**src/rtl/fir_out_conditioner_pkg.sv**
```systemverilog
// Shared constants for the FIR output conditioner: default widths, scaling and sizing helpers.
package fir_out_conditioner_pkg;

   localparam int unsigned FIR_IN_WIDTH       = 37;
   localparam int unsigned FIR_OUT_WIDTH      = 16;
   localparam int unsigned FIR_COEF_FRAC      = 15;
   localparam int unsigned FIR_DECIM_DEF      = 1;
   localparam int unsigned FIR_FIFO_DEPTH_DEF = 8;
   localparam int unsigned SATCNT_WIDTH       = 16;

   // Counter width able to hold 0..n-1, never narrower than one bit.
   function automatic int unsigned cnt_width(input int unsigned n);
      return (n > 1) ? $clog2(n) : 1;
   endfunction

endpackage

```
**src/rtl/fir_cond_fifo.sv**
```systemverilog
// Synchronous FIFO for conditioned samples; full/empty derived from the occupancy count.
module fir_cond_fifo #(
   parameter int unsigned WIDTH = 16,
   parameter int unsigned DEPTH = 8
) (
   input  logic                     clk,
   input  logic                     rst,
   input  logic                     wr_en,
   input  logic [WIDTH-1:0]         wr_data,
   output logic                     full,
   input  logic                     rd_en,
   output logic [WIDTH-1:0]         rd_data,
   output logic                     empty,
   output logic [$clog2(DEPTH):0]   level
);

   localparam int unsigned AW = $clog2(DEPTH);
   localparam int unsigned LW = AW + 1;

   logic [WIDTH-1:0] mem [DEPTH];
   logic [AW-1:0]    wr_ptr;
   logic [AW-1:0]    rd_ptr;
   logic             rd_ok_c;
   logic             wr_ok_c;

   assign empty   = (level == '0);
   assign full    = (level == LW'(DEPTH));
   // A read frees a slot in the same edge, so a full FIFO still accepts a write alongside a read.
   assign rd_ok_c = rd_en && !empty;
   assign wr_ok_c = wr_en && (!full || rd_ok_c);
   assign rd_data = empty ? '0 : mem[rd_ptr];

   // Sample storage; contents are qualified by level, so no reset is needed.
   always_ff @(posedge clk) begin
      if (wr_ok_c) begin
         mem[wr_ptr] <= wr_data;
      end
   end

   // Pointers wrap naturally at the power-of-two depth; level tracks occupancy.
   always_ff @(posedge clk) begin
      if (rst) begin
         wr_ptr <= '0;
         rd_ptr <= '0;
         level  <= '0;
      end else begin
         if (wr_ok_c) wr_ptr <= wr_ptr + AW'(1);
         if (rd_ok_c) rd_ptr <= rd_ptr + AW'(1);
         level <= level + LW'(wr_ok_c) - LW'(rd_ok_c);
      end
   end

endmodule

```
**src/rtl/fir_out_conditioner.sv**
```systemverilog
// FIR output conditioner: round, rescale, saturate, decimate and buffer accumulator samples
// onto a valid/ready stream. Define FIR_COND_SATCNT_EN to add the sat_count output.
module fir_out_conditioner
   import fir_out_conditioner_pkg::*;
#(
   parameter int unsigned IN_WIDTH   = FIR_IN_WIDTH,
   parameter int unsigned OUT_WIDTH  = FIR_OUT_WIDTH,
   parameter int unsigned SHIFT      = FIR_COEF_FRAC,
   parameter int unsigned DECIM      = FIR_DECIM_DEF,
   parameter int unsigned FIFO_DEPTH = FIR_FIFO_DEPTH_DEF
) (
   input  logic                          clk,
   input  logic                          rst,
   input  logic [IN_WIDTH-1:0]           y_in,
   input  logic                          y_valid,
   output logic [OUT_WIDTH-1:0]          out_data,
   output logic                          out_valid,
   input  logic                          out_ready,
   input  logic                          clr_flags,
   output logic                          sat_flag,
   output logic                          ovf_flag,
`ifdef FIR_COND_SATCNT_EN
   output logic [SATCNT_WIDTH-1:0]       sat_count,
`endif
   output logic [$clog2(FIFO_DEPTH):0]   fill_level
);

   localparam int unsigned SW = IN_WIDTH + 1;
   localparam int unsigned DW = cnt_width(DECIM);
   localparam logic [SW-1:0] RND = SW'(1) << (SHIFT - 1);
   localparam logic signed [SW-1:0] SAT_MAX =
      signed'({{(SW-OUT_WIDTH+1){1'b0}}, {(OUT_WIDTH-1){1'b1}}});
   localparam logic signed [SW-1:0] SAT_MIN =
      signed'({{(SW-OUT_WIDTH+1){1'b1}}, {(OUT_WIDTH-1){1'b0}}});

   logic signed [SW-1:0]  sum_c;
   logic signed [SW-1:0]  s1_r;
   logic                  s1_valid;
   logic [OUT_WIDTH-1:0]  sat_data_c;
   logic                  clip_c;
   logic [OUT_WIDTH-1:0]  s2_data;
   logic                  s2_valid;
   logic [DW-1:0]         dcnt;
   logic                  sat_evt_c;
   logic                  wr_en_c;
   logic                  drop_c;
   logic                  full;
   logic                  empty;

   // One extra bit of headroom keeps the rounding add from wrapping.
   assign sum_c = $signed({y_in[IN_WIDTH-1], y_in}) + $signed(RND);

   // Stage 1: round half toward +inf and rescale.
   always_ff @(posedge clk) begin
      if (rst) begin
         s1_valid <= 1'b0;
         s1_r     <= '0;
      end else begin
         s1_valid <= y_valid;
         s1_r     <= sum_c >>> SHIFT;
      end
   end

   // Clip the rescaled value into the signed output range.
   always_comb begin
      clip_c     = 1'b0;
      sat_data_c = OUT_WIDTH'(s1_r);
      if (s1_r > SAT_MAX) begin
         clip_c     = 1'b1;
         sat_data_c = OUT_WIDTH'(SAT_MAX);
      end else if (s1_r < SAT_MIN) begin
         clip_c     = 1'b1;
         sat_data_c = OUT_WIDTH'(SAT_MIN);
      end
   end

   // Stage 2: register the saturated sample.
   always_ff @(posedge clk) begin
      if (rst) begin
         s2_valid <= 1'b0;
         s2_data  <= '0;
      end else begin
         s2_valid <= s1_valid;
         s2_data  <= sat_data_c;
      end
   end

   // Every sample is checked for clipping; only the first of each DECIM group is buffered.
   assign sat_evt_c = s1_valid && clip_c;
   assign wr_en_c   = s2_valid && (dcnt == '0);
   assign drop_c    = wr_en_c && full && !out_ready;

   // Decimation phase counter over stage-2 samples.
   always_ff @(posedge clk) begin
      if (rst) begin
         dcnt <= '0;
      end else if (s2_valid) begin
         dcnt <= (dcnt == DW'(DECIM - 1)) ? '0 : dcnt + DW'(1);
      end
   end

   // Sticky flags; a new event on the clearing edge keeps the flag set.
   always_ff @(posedge clk) begin
      if (rst) begin
         sat_flag <= 1'b0;
         ovf_flag <= 1'b0;
      end else begin
         sat_flag <= sat_evt_c || (sat_flag && !clr_flags);
         ovf_flag <= drop_c    || (ovf_flag && !clr_flags);
      end
   end

`ifdef FIR_COND_SATCNT_EN
   // Saturating count of clipped samples.
   always_ff @(posedge clk) begin
      if (rst) begin
         sat_count <= '0;
      end else if (clr_flags) begin
         sat_count <= SATCNT_WIDTH'(sat_evt_c);
      end else if (sat_evt_c && (sat_count != '1)) begin
         sat_count <= sat_count + SATCNT_WIDTH'(1);
      end
   end
`endif

   fir_cond_fifo #(
      .WIDTH (OUT_WIDTH),
      .DEPTH (FIFO_DEPTH)
   ) u_fifo (
      .clk     (clk),
      .rst     (rst),
      .wr_en   (wr_en_c),
      .wr_data (s2_data),
      .full    (full),
      .rd_en   (out_ready),
      .rd_data (out_data),
      .empty   (empty),
      .level   (fill_level)
   );

   assign out_valid = !empty;

endmodule

```
**config.mk**
```make
export PLATFORM = ihp-sg13g2
export DESIGN_NAME = fir_out_conditioner
export DESIGN_NICKNAME = d
export VERILOG_FILES = /design/src/rtl/fir_out_conditioner_pkg.sv /design/src/rtl/fir_cond_fifo.sv /design/src/rtl/fir_out_conditioner.sv
export SDC_FILE = /design/constraint.sdc
export NUM_CORES = 1
export LEC_CHECK = 0
export BUFFER_PORTS_ARGS = -buffer_cell sg13g2_buf_2
export CORE_MARGIN = 20
export CORE_UTILIZATION = 50
export CTS_CLUSTER_DIAMETER = 100
export DETAILED_ROUTE_END_ITERATION = 6
export HOLD_SLACK_MARGIN = 0.15
export PLACE_DENSITY_LB_ADDON = 0.1
export SLEW_MARGIN = 20
export SYNTH_ARGS = -nofsm -noshare
export SYNTH_HDL_FRONTEND = slang
export SYNTH_SLANG_ARGS = --single-unit
```
**constraint.sdc**
```tcl
create_clock -name clk -period 1.2 [get_ports clk]
set_input_delay 0 -clock clk [delete_from_list [all_inputs] [get_ports clk]]
set_output_delay 0 -clock clk [all_outputs]
set_load 0.02 [all_outputs]
```
==> impl_metrics.json, run 1 <==
{
  "worst_slack_ns": -0.0546,
  "rsz0062_at_grt": "yes",
  "gp_congestion": 0.523,
  "dp_hpwl_mm": 19.0,
  "cap_viol_max_count": 0,
  "vias": 5649,
  "critical_path_buf_inv_count": 4,
  "end_kind": "output pin",
  "mostFrequentLayoutCells": "tiehi, dfrbpq_1, mux2_1, buf_8, buf_2",
  "cellLeakagePower_nw": 804,
  "holdWs_ns": 0.0491,
  "start_util_pct": 51.2,
  "core-area_um2": 30800,
  "num_rows": 46,
  "p_total_mw": 16.4,
  "drv_fanout": 1,
  "clk_latency_ns": 0.37,
  "dr_wl_metal4_um": 530,
  "max_stage_delay_ns": 0.18,
  "fin_crit_ns": 1.25,
  "wl_metal2_mm": 15.1,
  "ys_top_cells_by_area": "dfrbpq_1, mux2_1, mux4_1",
  "gr-usage-all-layers_pct": 7.39,
  "areaGrowthSynthToFinish_pct": 31.1,
  "clock-sinks": 184,
  "drive_gt1_share_pct": 21.0,
  "drt_iter0_markers": 250,
  "metal3_length_mm": 10.6,
  "ys_warn_count": 1,
  "ys.flop_type": "dfrbpq_1",
  "globalRouteOverflowTotal": 0,
  "place.port_buffers": 50,
  "die_area_um2": 47300,
  "cts_buffers": 49,
  "ioPinCount": 65,
  "antenna_cells": 0,
  "die_y_um": 218,
  "clock_skew_ns": 0.00537,
  "drv_slew": 0,
  "power.density_nw_per_um2": 792,
  "timing.critical_path.mode_cell": "buf_8",
  "final_common_cell": "tiehi",
  "finalSetupViolCount": 68,
  "htree_levels": 5,
  "postRouteAntennaNets": 0,
  "drt-wirelength-per-cell_um": 25.7,
  "synth.cell_area_um2": 15800,
  "drt_pass1_iterations": 4,
  "synth_top_area_share_pct": 57.2,
  "synth_top_area_cell": "dfrbpq_1",
  "root_buffer": "buf_8",
  "fin_nets": 1052,
  "cp-start-kind": "flip-flop",
  "grt_max_degree": 17,
  "critPathArrivalTime_ns": 1.25,
  "yosysSeqAreaShare_pct": 57.2,
  "crit_family": "buffers and inverters",
  "vias_per_cell": 5.55,
  "fmax_mhz": 797,
  "die_w_um": 218,
  "grt_first_pass_wirelength_mm": 40.7,
  "n_fill_cell": 1353,
  "avgSynthCellArea_um2": 24.2,
  "yosys.cell_types.count": 37,
  "drc": 0,
  "status": "finished with violations",
  "ys_ff_latch": 184,
  "critical_path.slowest_cell": "dfrbpq_2",
  "cts_buffer_depth": 3,
  "finalHoldViolCount": 0,
  "crit_fanout": 6,
  "path_cells": "or3_2, buf_2, nor2_2, buf_8, buf_16, a21oi_2, buf_8",
  "violations": "fanout limit, setup timing",
  "ir_drop_mv": 8.90,
  "top_layer": "Metal5",
  "cts.clk_slew.worst_paths_ns": 0.03,
  "synthCells": 651,
  "worstPathRequired_ns": 1.20,
  "place_ws_ns": -0.132,
  "antenna_found_initial": 0,
  "grt_pass1_vias": 5991,
  "cts_tree": "built",
  "hold_path_class": "input pin to flip-flop",
  "period_share_pct": 105,
  "path_class": "flip-flop to output pin",
  "wirelength_mm": 26.2,
  "tightest_slew_ns": 0.296,
  "tap-cell-count": 0,
  "max_slew_margin_pct": 88.2
}
==> synthesized netlist by cell type, types with 4 or more instances <==
| cell | n |
|---|---|
| buf_2 | 4 |
| xor2_1 | 7 |
| nand3_1 | 8 |
| nor3_1 | 9 |
| nand2b_1 | 18 |
| mux2_2 | 16 |
| nor4_1 | 9 |
| nor2_1 | 28 |
| a21oi_1 | 44 |
| buf_8 | 11 |
| xnor2_1 | 14 |
| dfrbpq_1 | 184 |
| mux2_1 | 112 |
| buf_1 | 27 |
| buf_4 | 16 |
| nand2_1 | 28 |
| or4_2 | 4 |
| o21ai_1 | 10 |
| buf_16 | 4 |
| or3_1 | 6 |
| mux4_1 | 32 |
| a21o_1 | 4 |
| nor2b_1 | 4 |
| inv_1 | 29 |
| nand4_1 | 7 |
==> area by class of cell <==
class / instances / area [um2] / area share, %
Timing Repair Buffer: 187 / 2760 / 13.3
Tie cell: 184 / 1340 / 6.46
Multi-Input combinational cell: 374 / 5830 / 28.2
Sequential cell: 184 / 9020 / 43.7
Inverter: 30 / 171 / 0.825
Clock buffer: 50 / 1510 / 7.31
Clock inverter: 8 / 43.5 / 0.211
==> worst register-to-register path: stages, from the launching register on <==
cell and delay (ns):
dfrbpq_2 0.18, or3_2 0.18, o21ai_1 0.15, buf_4 0.17, or4_2 0.15, buf_8 0.12
mux2_1 0.17
==> state kept, by name (all words and copies together), names as in the netlist, named ones only <==
signal	count
ovf_flag	1
s1_r	23
s1_valid	1
s2_data	16
s2_valid	1
sat_flag	1
u_fifo.level	4
u_fifo.mem	128
u_fifo.rd_ptr	3
u_fifo.wr_ptr	3
==> final timing paths <==
| path | cells after the start | startpoint | to | slack (ns) |
|---|---|---|---|---|
| setup / recovery | 7 | u_fifo.level[1] | out_data[14] | -0.05 |
| hold / removal | 6 | y_in[19] | s1_r[14] | 0.05 |
| setup reg to reg | 6 | u_fifo.level[1] | u_fifo.mem[0][11] | -0.04 |
| hold reg to reg | 2 | s1_valid | s2_valid | 0.27 |
==> per-stage QoR <==
stage,instance area [um2],utilization (%),setup TNS [ns],cells
finish,20700,67.1,-1.50,1017
CTS,20400,66.4,-1.58,1006
global placement,17600,57.0,-1.16,893
detailed placement,17600,57.0,-2.69,893
global route,20700,67.1,-8.92,1017
floorplan,17200,-,-0.529,834
==> kinds of logic (layout without fill, tap and decap cells) <==
kind of cell / count (synthesis) / in the layout / share of synthesized area, %
multiplexers: 160 / 160 / 22.6
XOR/XNOR: 21 / 21 / 1.93
buffers and inverters: 92 / 275 / 6.79
AND/OR/NAND/NOR: 134 / 134 / 7.93
other: 1 / 184 / 0.0460
flip-flops: 184 / 184 / 57.2
AO/OA/AOI/OAI: 59 / 59 / 3.50
==> routing by layer <==
metal   up-vias  track usage [%]
Metal4        8            0.185
Metal5        -                0
Metal2     2530             19.3
Metal3      106             11.1
Metal1     3005                -
==> power breakdown <==
part           internal (mW)  switching (mW)
registers               8.77           0.167
clock network           3.98            1.89
logic                  0.874           0.679
==> repair_timing <==
action	in CTS	in global routing
gates resized for setup	60	38
setup buffers	10	16
hold buffers	45	3
endpoints found under the hold margin	54	3
endpoints found under the setup margin	113	156
pin swaps	8	12
Note: power is estimated with default switching activity, not from simulation.
==> run 2, diff against run 1 <==
==> constraint.sdc (replaced) <==
create_clock -name clk -period 1.4 [get_ports clk]
set_input_delay 0 -clock clk [delete_from_list [all_inputs] [get_ports clk]]
set_output_delay 0 -clock clk [all_outputs]
set_load 0.02 [all_outputs]
==> run 2 against run 1 <==
The run ends with fanout limit unresolved. Sequential share of layout area rose by 2.1 points. Global-route usage shrank 0.053 points. Critical endpoint is now s1_r[18]. Sequential cell count unchanged. Critical path type is now input pin to flip-flop.
==> impl_metrics.json, run 2 (synthesized netlist as in run 1, its figures left out) <==
{
  "max_slew_margin_pct": 84.3,
  "rsz0062_at_grt": "no",
  "grt_first_pass_wirelength_mm": 40.4,
  "finalSetupViolCount": 0,
  "gr-usage-all-layers_pct": 7.34,
  "htree_levels": 5,
  "start_util_pct": 51.2,
  "clock-sinks": 184,
  "power.density_nw_per_um2": 699,
  "top_layer": "Metal4",
  "cts_buffer_depth": 3,
  "worstPathRequired_ns": 1.65,
  "metal3_length_mm": 10.8,
  "drv_slew": 0,
  "worst_slack_ns": 0.0957,
  "antenna_found_initial": 0,
  "cts_buffers": 49,
  "cts.clk_slew.worst_paths_ns": 0.03,
  "drv_fanout": 1,
  "fmax_mhz": 767,
  "wirelength_mm": 25.7,
  "die_area_um2": 47300,
  "p_total_mw": 13.8,
  "cp-start-kind": "input pin",
  "mostFrequentLayoutCells": "tiehi, dfrbpq_1, mux2_1, buf_2, buf_1",
  "tightest_slew_ns": 0.392,
  "vias": 5506,
  "wl_metal2_mm": 14.4,
  "cap_viol_max_count": 0,
  "tap-cell-count": 0,
  "tns_ns": 0,
  "clock_skew_ns": 0.0136,
  "cts_tree": "built",
  "fin_nets": 1034,
  "largest_reg_flops": 128,
  "critPathArrivalTime_ns": 1.55,
  "period_share_pct": 93.2,
  "postRouteAntennaNets": 0,
  "status": "finished with violations",
  "place.port_buffers": 50,
  "drt-wirelength-per-cell_um": 25.8,
  "drt_iter0_markers": 247,
  "ir_drop_mv": 11.1,
  "root_buffer": "buf_8",
  "place_ws_ns": -0.163,
  "hold_path_class": "input pin to flip-flop",
  "globalRouteOverflowTotal": 0,
  "end_kind": "flip-flop",
  "vias_per_cell": 5.52,
  "drc": 0,
  "ioPinCount": 65,
  "crit_fanout": 5,
  "final_common_cell": "tiehi",
  "die_w_um": 218,
  "path_class": "input pin to flip-flop",
  "antenna_cells": 0,
  "drt_pass1_iterations": 4,
  "cellLeakagePower_nw": 836,
  "fin_crit_ns": 1.30,
  "grt_pass1_vias": 5959,
  "dp_hpwl_mm": 18.7,
  "dr_wl_metal4_um": 488,
  "areaGrowthSynthToFinish_pct": 25.1,
  "die_y_um": 218,
  "top_regs": "u_fifo.mem: 128 flops, s1_r: 23 flops, s2_data: 16 flops",
  "max_flop_register": "u_fifo.mem",
  "drive_gt1_share_pct": 16.3,
  "clk_latency_ns": 0.38,
  "num_rows": 46,
  "violations": "fanout limit",
  "finalHoldViolCount": 0,
  "core-area_um2": 30800,
  "grt_max_degree": 17,
  "gp_congestion": 0.520
}
[run 2: changes by cell type in the layout (fill, tap and decap cells not counted), moves of 4 or more]
cell      previous run  this run
a21oi_1             30        44
a21oi_2             14         0
buf_1               42        49
buf_16              23        17
buf_2               51        64
buf_4               11         7
buf_8               70        43
dfrbpq_1           178       182
dfrbpq_2             6         2
nand2_1             21        28
nand2_2              7         0
[run 2: worst paths after layout]
path	cells past startpoint	slack, ns	endpoint	startpoint
hold / removal	3	0.17	s2_data[15]	rst
setup / recovery	7	0.1	s1_r[18]	y_in[16]
hold reg to reg	2	0.26	s2_valid	s1_valid
setup reg to reg	7	0.1	u_fifo.mem[2][8]	u_fifo.level[1]
[run 2: worst max-delay path: stages]
cell and delay, ns:
buf_2 0.08, nand4_1 0.24, or4_1 0.32, o21ai_1 0.10, dlygate4sd3_1 0.38, a21oi_1 0.06, dlygate4sd3_1 0.37
[run 2: cell type report]
type / instances / area, um2
clock buffers: 49 / 1500
flip-flops and latches: 184 / 9020
repair buffers: 169 / 1940
multi-input cells: 374 / 5720
tie cells: 184 / 1340
inverters: 30 / 165
clock inverters: 8 / 43.5
fillers: 1430 / 11100
[run 2: per-stage QoR]
stage               std cells  area [um2]  hold WS (ns)  util (%)
floorplan                 834       17100        0.0875         -
global placement          891       17400         0.154      56.4
detailed placement        891       17400         0.158      56.4
CTS                       991       19700         0.162      63.8
global route              998       19700         0.170      64.0
finish                    998       19700         0.170      64.0
[run 2: power by group]
group,switching [mW],internal (mW)
clock,1.63,3.41
combinational,0.507,0.560
sequential,0.165,7.51
[run 2: metal layers]
metal,track usage [%],vias to the layer above
Metal5,0,-
Metal4,0,0
Metal3,11.2,82
Metal2,19.0,2456
Metal1,-,2968
[run 2: what timing repair did]
item	4_1_cts	5_1_grt
setup buffers	5	7
pin swaps	1	2
endpoints found under the hold margin	54	0
hold buffers	38	0
gates resized for setup	12	4
setup endpoints to repair	121	57
==> run 3, diff against run 2 <==
--- a/config.mk
+++ b/config.mk
@@ -6,12 +6,14 @@
 export NUM_CORES = 1
 export LEC_CHECK = 0
 export BUFFER_PORTS_ARGS = -buffer_cell sg13g2_buf_2
+export CORE_ASPECT_RATIO = 1.25
 export CORE_MARGIN = 20
 export CORE_UTILIZATION = 50
 export CTS_CLUSTER_DIAMETER = 100
 export DETAILED_ROUTE_END_ITERATION = 6
 export HOLD_SLACK_MARGIN = 0.15
 export PLACE_DENSITY_LB_ADDON = 0.1
+export REMOVE_ABC_BUFFERS = 1
 export SLEW_MARGIN = 20
 export SYNTH_ARGS = -nofsm -noshare
 export SYNTH_HDL_FRONTEND = slang
==> constraint.sdc (replaced) <==
create_clock -name clk -period 1.4 [get_ports clk]
set_input_delay 0.42 -clock clk [delete_from_list [all_inputs] [get_ports clk]]
set_output_delay 0.42 -clock clk [all_outputs]
set_load 0.02 [all_outputs]
==> run 3 against run 2 <==
The run ends with fanout limit, setup timing unresolved. Worst hold slack better by 0.030 ns. Core utilization is 0.87 points higher. Maximum frequency is 24% lower.
==> impl_metrics.json, run 3 (synthesized netlist as in run 1, its figures left out) <==
{
  "areaGrowthSynthToFinish_pct": 25.7,
  "tightest_slew_ns": 0.282,
  "post-route-util_pct": 64.9,
  "place.port_buffers": 50,
  "antenna_found_initial": 0,
  "max_slew_margin_pct": 88.7,
  "cp-endpoint": "out_data[8]",
  "ioPinCount": 65,
  "gp_congestion": 0.522,
  "p_seq_share_pct": 55.3,
  "holdWs_ns": 0.200,
  "tns_ns": -4.34,
  "wirelength_mm": 25.3,
  "die_y_um": 239,
  "grt_max_degree": 17,
  "cts.clk_slew.worst_paths_ns": 0.03,
  "seq_area_um2": 9020,
  "multiInputGateArea_um2": 5750,
  "gr-usage-all-layers_pct": 7.39,
  "htree_levels": 5,
  "top_regs": "u_fifo.mem: 128 flops, s1_r: 23 flops, s2_data: 16 flops",
  "grt_pass1_vias": 5904,
  "num_rows": 51,
  "vias": 5392,
  "finalSetupViolCount": 17,
  "clk_latency_ns": 0.39,
  "fin_crit_ns": 1.71,
  "period_share_pct": 122,
  "clock_skew_ns": 0.0245,
  "core-area_um2": 30500,
  "drt_iter0_markers": 284,
  "crit_fanout": 8,
  "power.density_nw_per_um2": 699,
  "switchingPower_mw": 2.31,
  "fmax_mhz": 584,
  "violations": "fanout limit, setup timing",
  "hold_path_class": "input pin to flip-flop",
  "p_int_mw": 11.6,
  "cts_hold_buffers": 0,
  "metal3_length_mm": 10.0,
  "cellLeakagePower_nw": 822,
  "start_util_pct": 51.6,
  "vias_per_cell": 5.51,
  "tap-cell-count": 0,
  "cap_viol_max_count": 0,
  "dp_cells": 901,
  "drt_pass1_iterations": 4,
  "p_clk_share_pct": 36.3,
  "largest_reg_flops": 128,
  "mostFrequentLayoutCells": "tiehi, dfrbpq_1, mux2_1, buf_8, buf_2",
  "cp-start-kind": "flip-flop",
  "worstHoldStart": "y_valid",
  "drv_fanout": 1,
  "dp_hpwl_mm": 18.9,
  "die_w_um": 199,
  "drc": 0,
  "drive_gt1_share_pct": 19.9,
  "rr_startpoint": "u_fifo.level[0]",
  "globalRouteOverflowTotal": 0,
  "grt_first_pass_wirelength_mm": 40.2,
  "fin_nets": 1014,
  "antenna_cells": 0,
  "postRouteAntennaNets": 0,
  "pwr-share-comb_pct": 8.5,
  "sw_frac_of_total_pct": 16.7,
  "end_kind": "output pin",
  "critPathArrivalTime_ns": 1.29,
  "cts_buffers": 49,
  "path_class": "flip-flop to output pin",
  "status": "finished with violations",
  "n_fill_cell": 1402,
  "reg2reg_slack_ns": 0.02,
  "final_common_cell": "tiehi",
  "dr_wl_metal4_um": 319,
  "path_cells": "buf_16, buf_1, mux4_1, nand2_1, a21oi_2, buf_8",
  "clock-sinks": 184,
  "ir_drop_mv": 7.53,
  "r2r_cells": 8,
  "root_buffer": "buf_8",
  "finalNonFillerCells": 978,
  "worstPathRequired_ns": 0.98,
  "p_total_mw": 13.9,
  "drv_slew": 0,
  "wl_metal2_mm": 15.0,
  "rr_endpoint": "u_fifo.mem[2][15]",
  "cts_buffer_depth": 3,
  "critical_path.slowest_cell": "dfrbpq_2",
  "die_area_um2": 47400,
  "drt-wirelength-per-cell_um": 25.9,
  "worst_slack_ns": -0.314,
  "rsz0062_at_grt": "yes",
  "finalHoldViolCount": 0,
  "max_stage_delay_ns": 0.23,
  "max_flop_register": "u_fifo.mem",
  "cts_tree": "built"
}
## run 3: cell count changes in the layout (fill, tap and decap cells not counted), sizes merged
cell         previous run  this run
dlygate4sd3            37         0
buf                   180       198
dlygate4sd2             1         0
## run 3: metrics by stage
| step | worst slack (ns) | instance area [um2] |
|---|---|---|
| after CTS | -0.332 | 19600 |
| after global placement | -0.100 | 17700 |
| after detailed placement | -0.109 | 17700 |
| after global routing | -0.414 | 19800 |
| final | -0.314 | 19800 |
| after floorplan | -0.923 | 16200 |
## run 3: critical path, delay by kind of cell, from the launching register on
kind | cells | cell delay, ns
compound gates | 1 | 0.09
simple gates | 1 | 0.05
mux | 1 | 0.23
flops | 1 | 0.23
buf+inv | 3 | 0.30
## run 3: routing by layer
layer	vias up	part of all wire [%]	global-route usage [%]
Metal1	2925	-	-
Metal2	2398	59	19.8
Metal3	67	40	10.7
Metal4	2	1.3	0
Metal5	-	0.028	0
## run 3: area by class of cell
cell class              instances  share of cell area, %
flip-flops and latches        184                   45.5
multi-input cells             374                   29.0
repair buffers                149                   10.0
clock buffers                  49                   7.59
tie cells                     184                   6.74
inverters                      30                  0.897
clock inverters                 8                  0.220
## run 3: power groups by stage
stage / clock [mW] / sequential (mW) / combinational (mW)
after detailed placement: 0 / 7.72 / 1.02
final: 5.03 / 7.66 / 1.17
after floorplan: 0 / 7.71 / 0.609
after CTS: 5.09 / 7.66 / 1.14
after global routing: 5.35 / 7.69 / 1.29
after global placement: 0 / 7.70 / 1.00
## run 3: what timing repair did
action	in CTS	in global routing
setup buffers	6	16
resized for setup	33	18
pin swaps	9	7
setup endpoints to repair	17	34
## run 3: how the worst min path moves through the flow
stage	cells after the start	slack, ns	end
2_1_floorplan	2	0.25	s2_valid
3_3_place_gp	2	0.26	s2_valid
3_5_place_dp	2	0.26	s2_data[8]
4_1_cts	2	0.18	s1_valid
5_1_grt	2	0.17	s1_valid
6_report	2	0.20	s1_valid
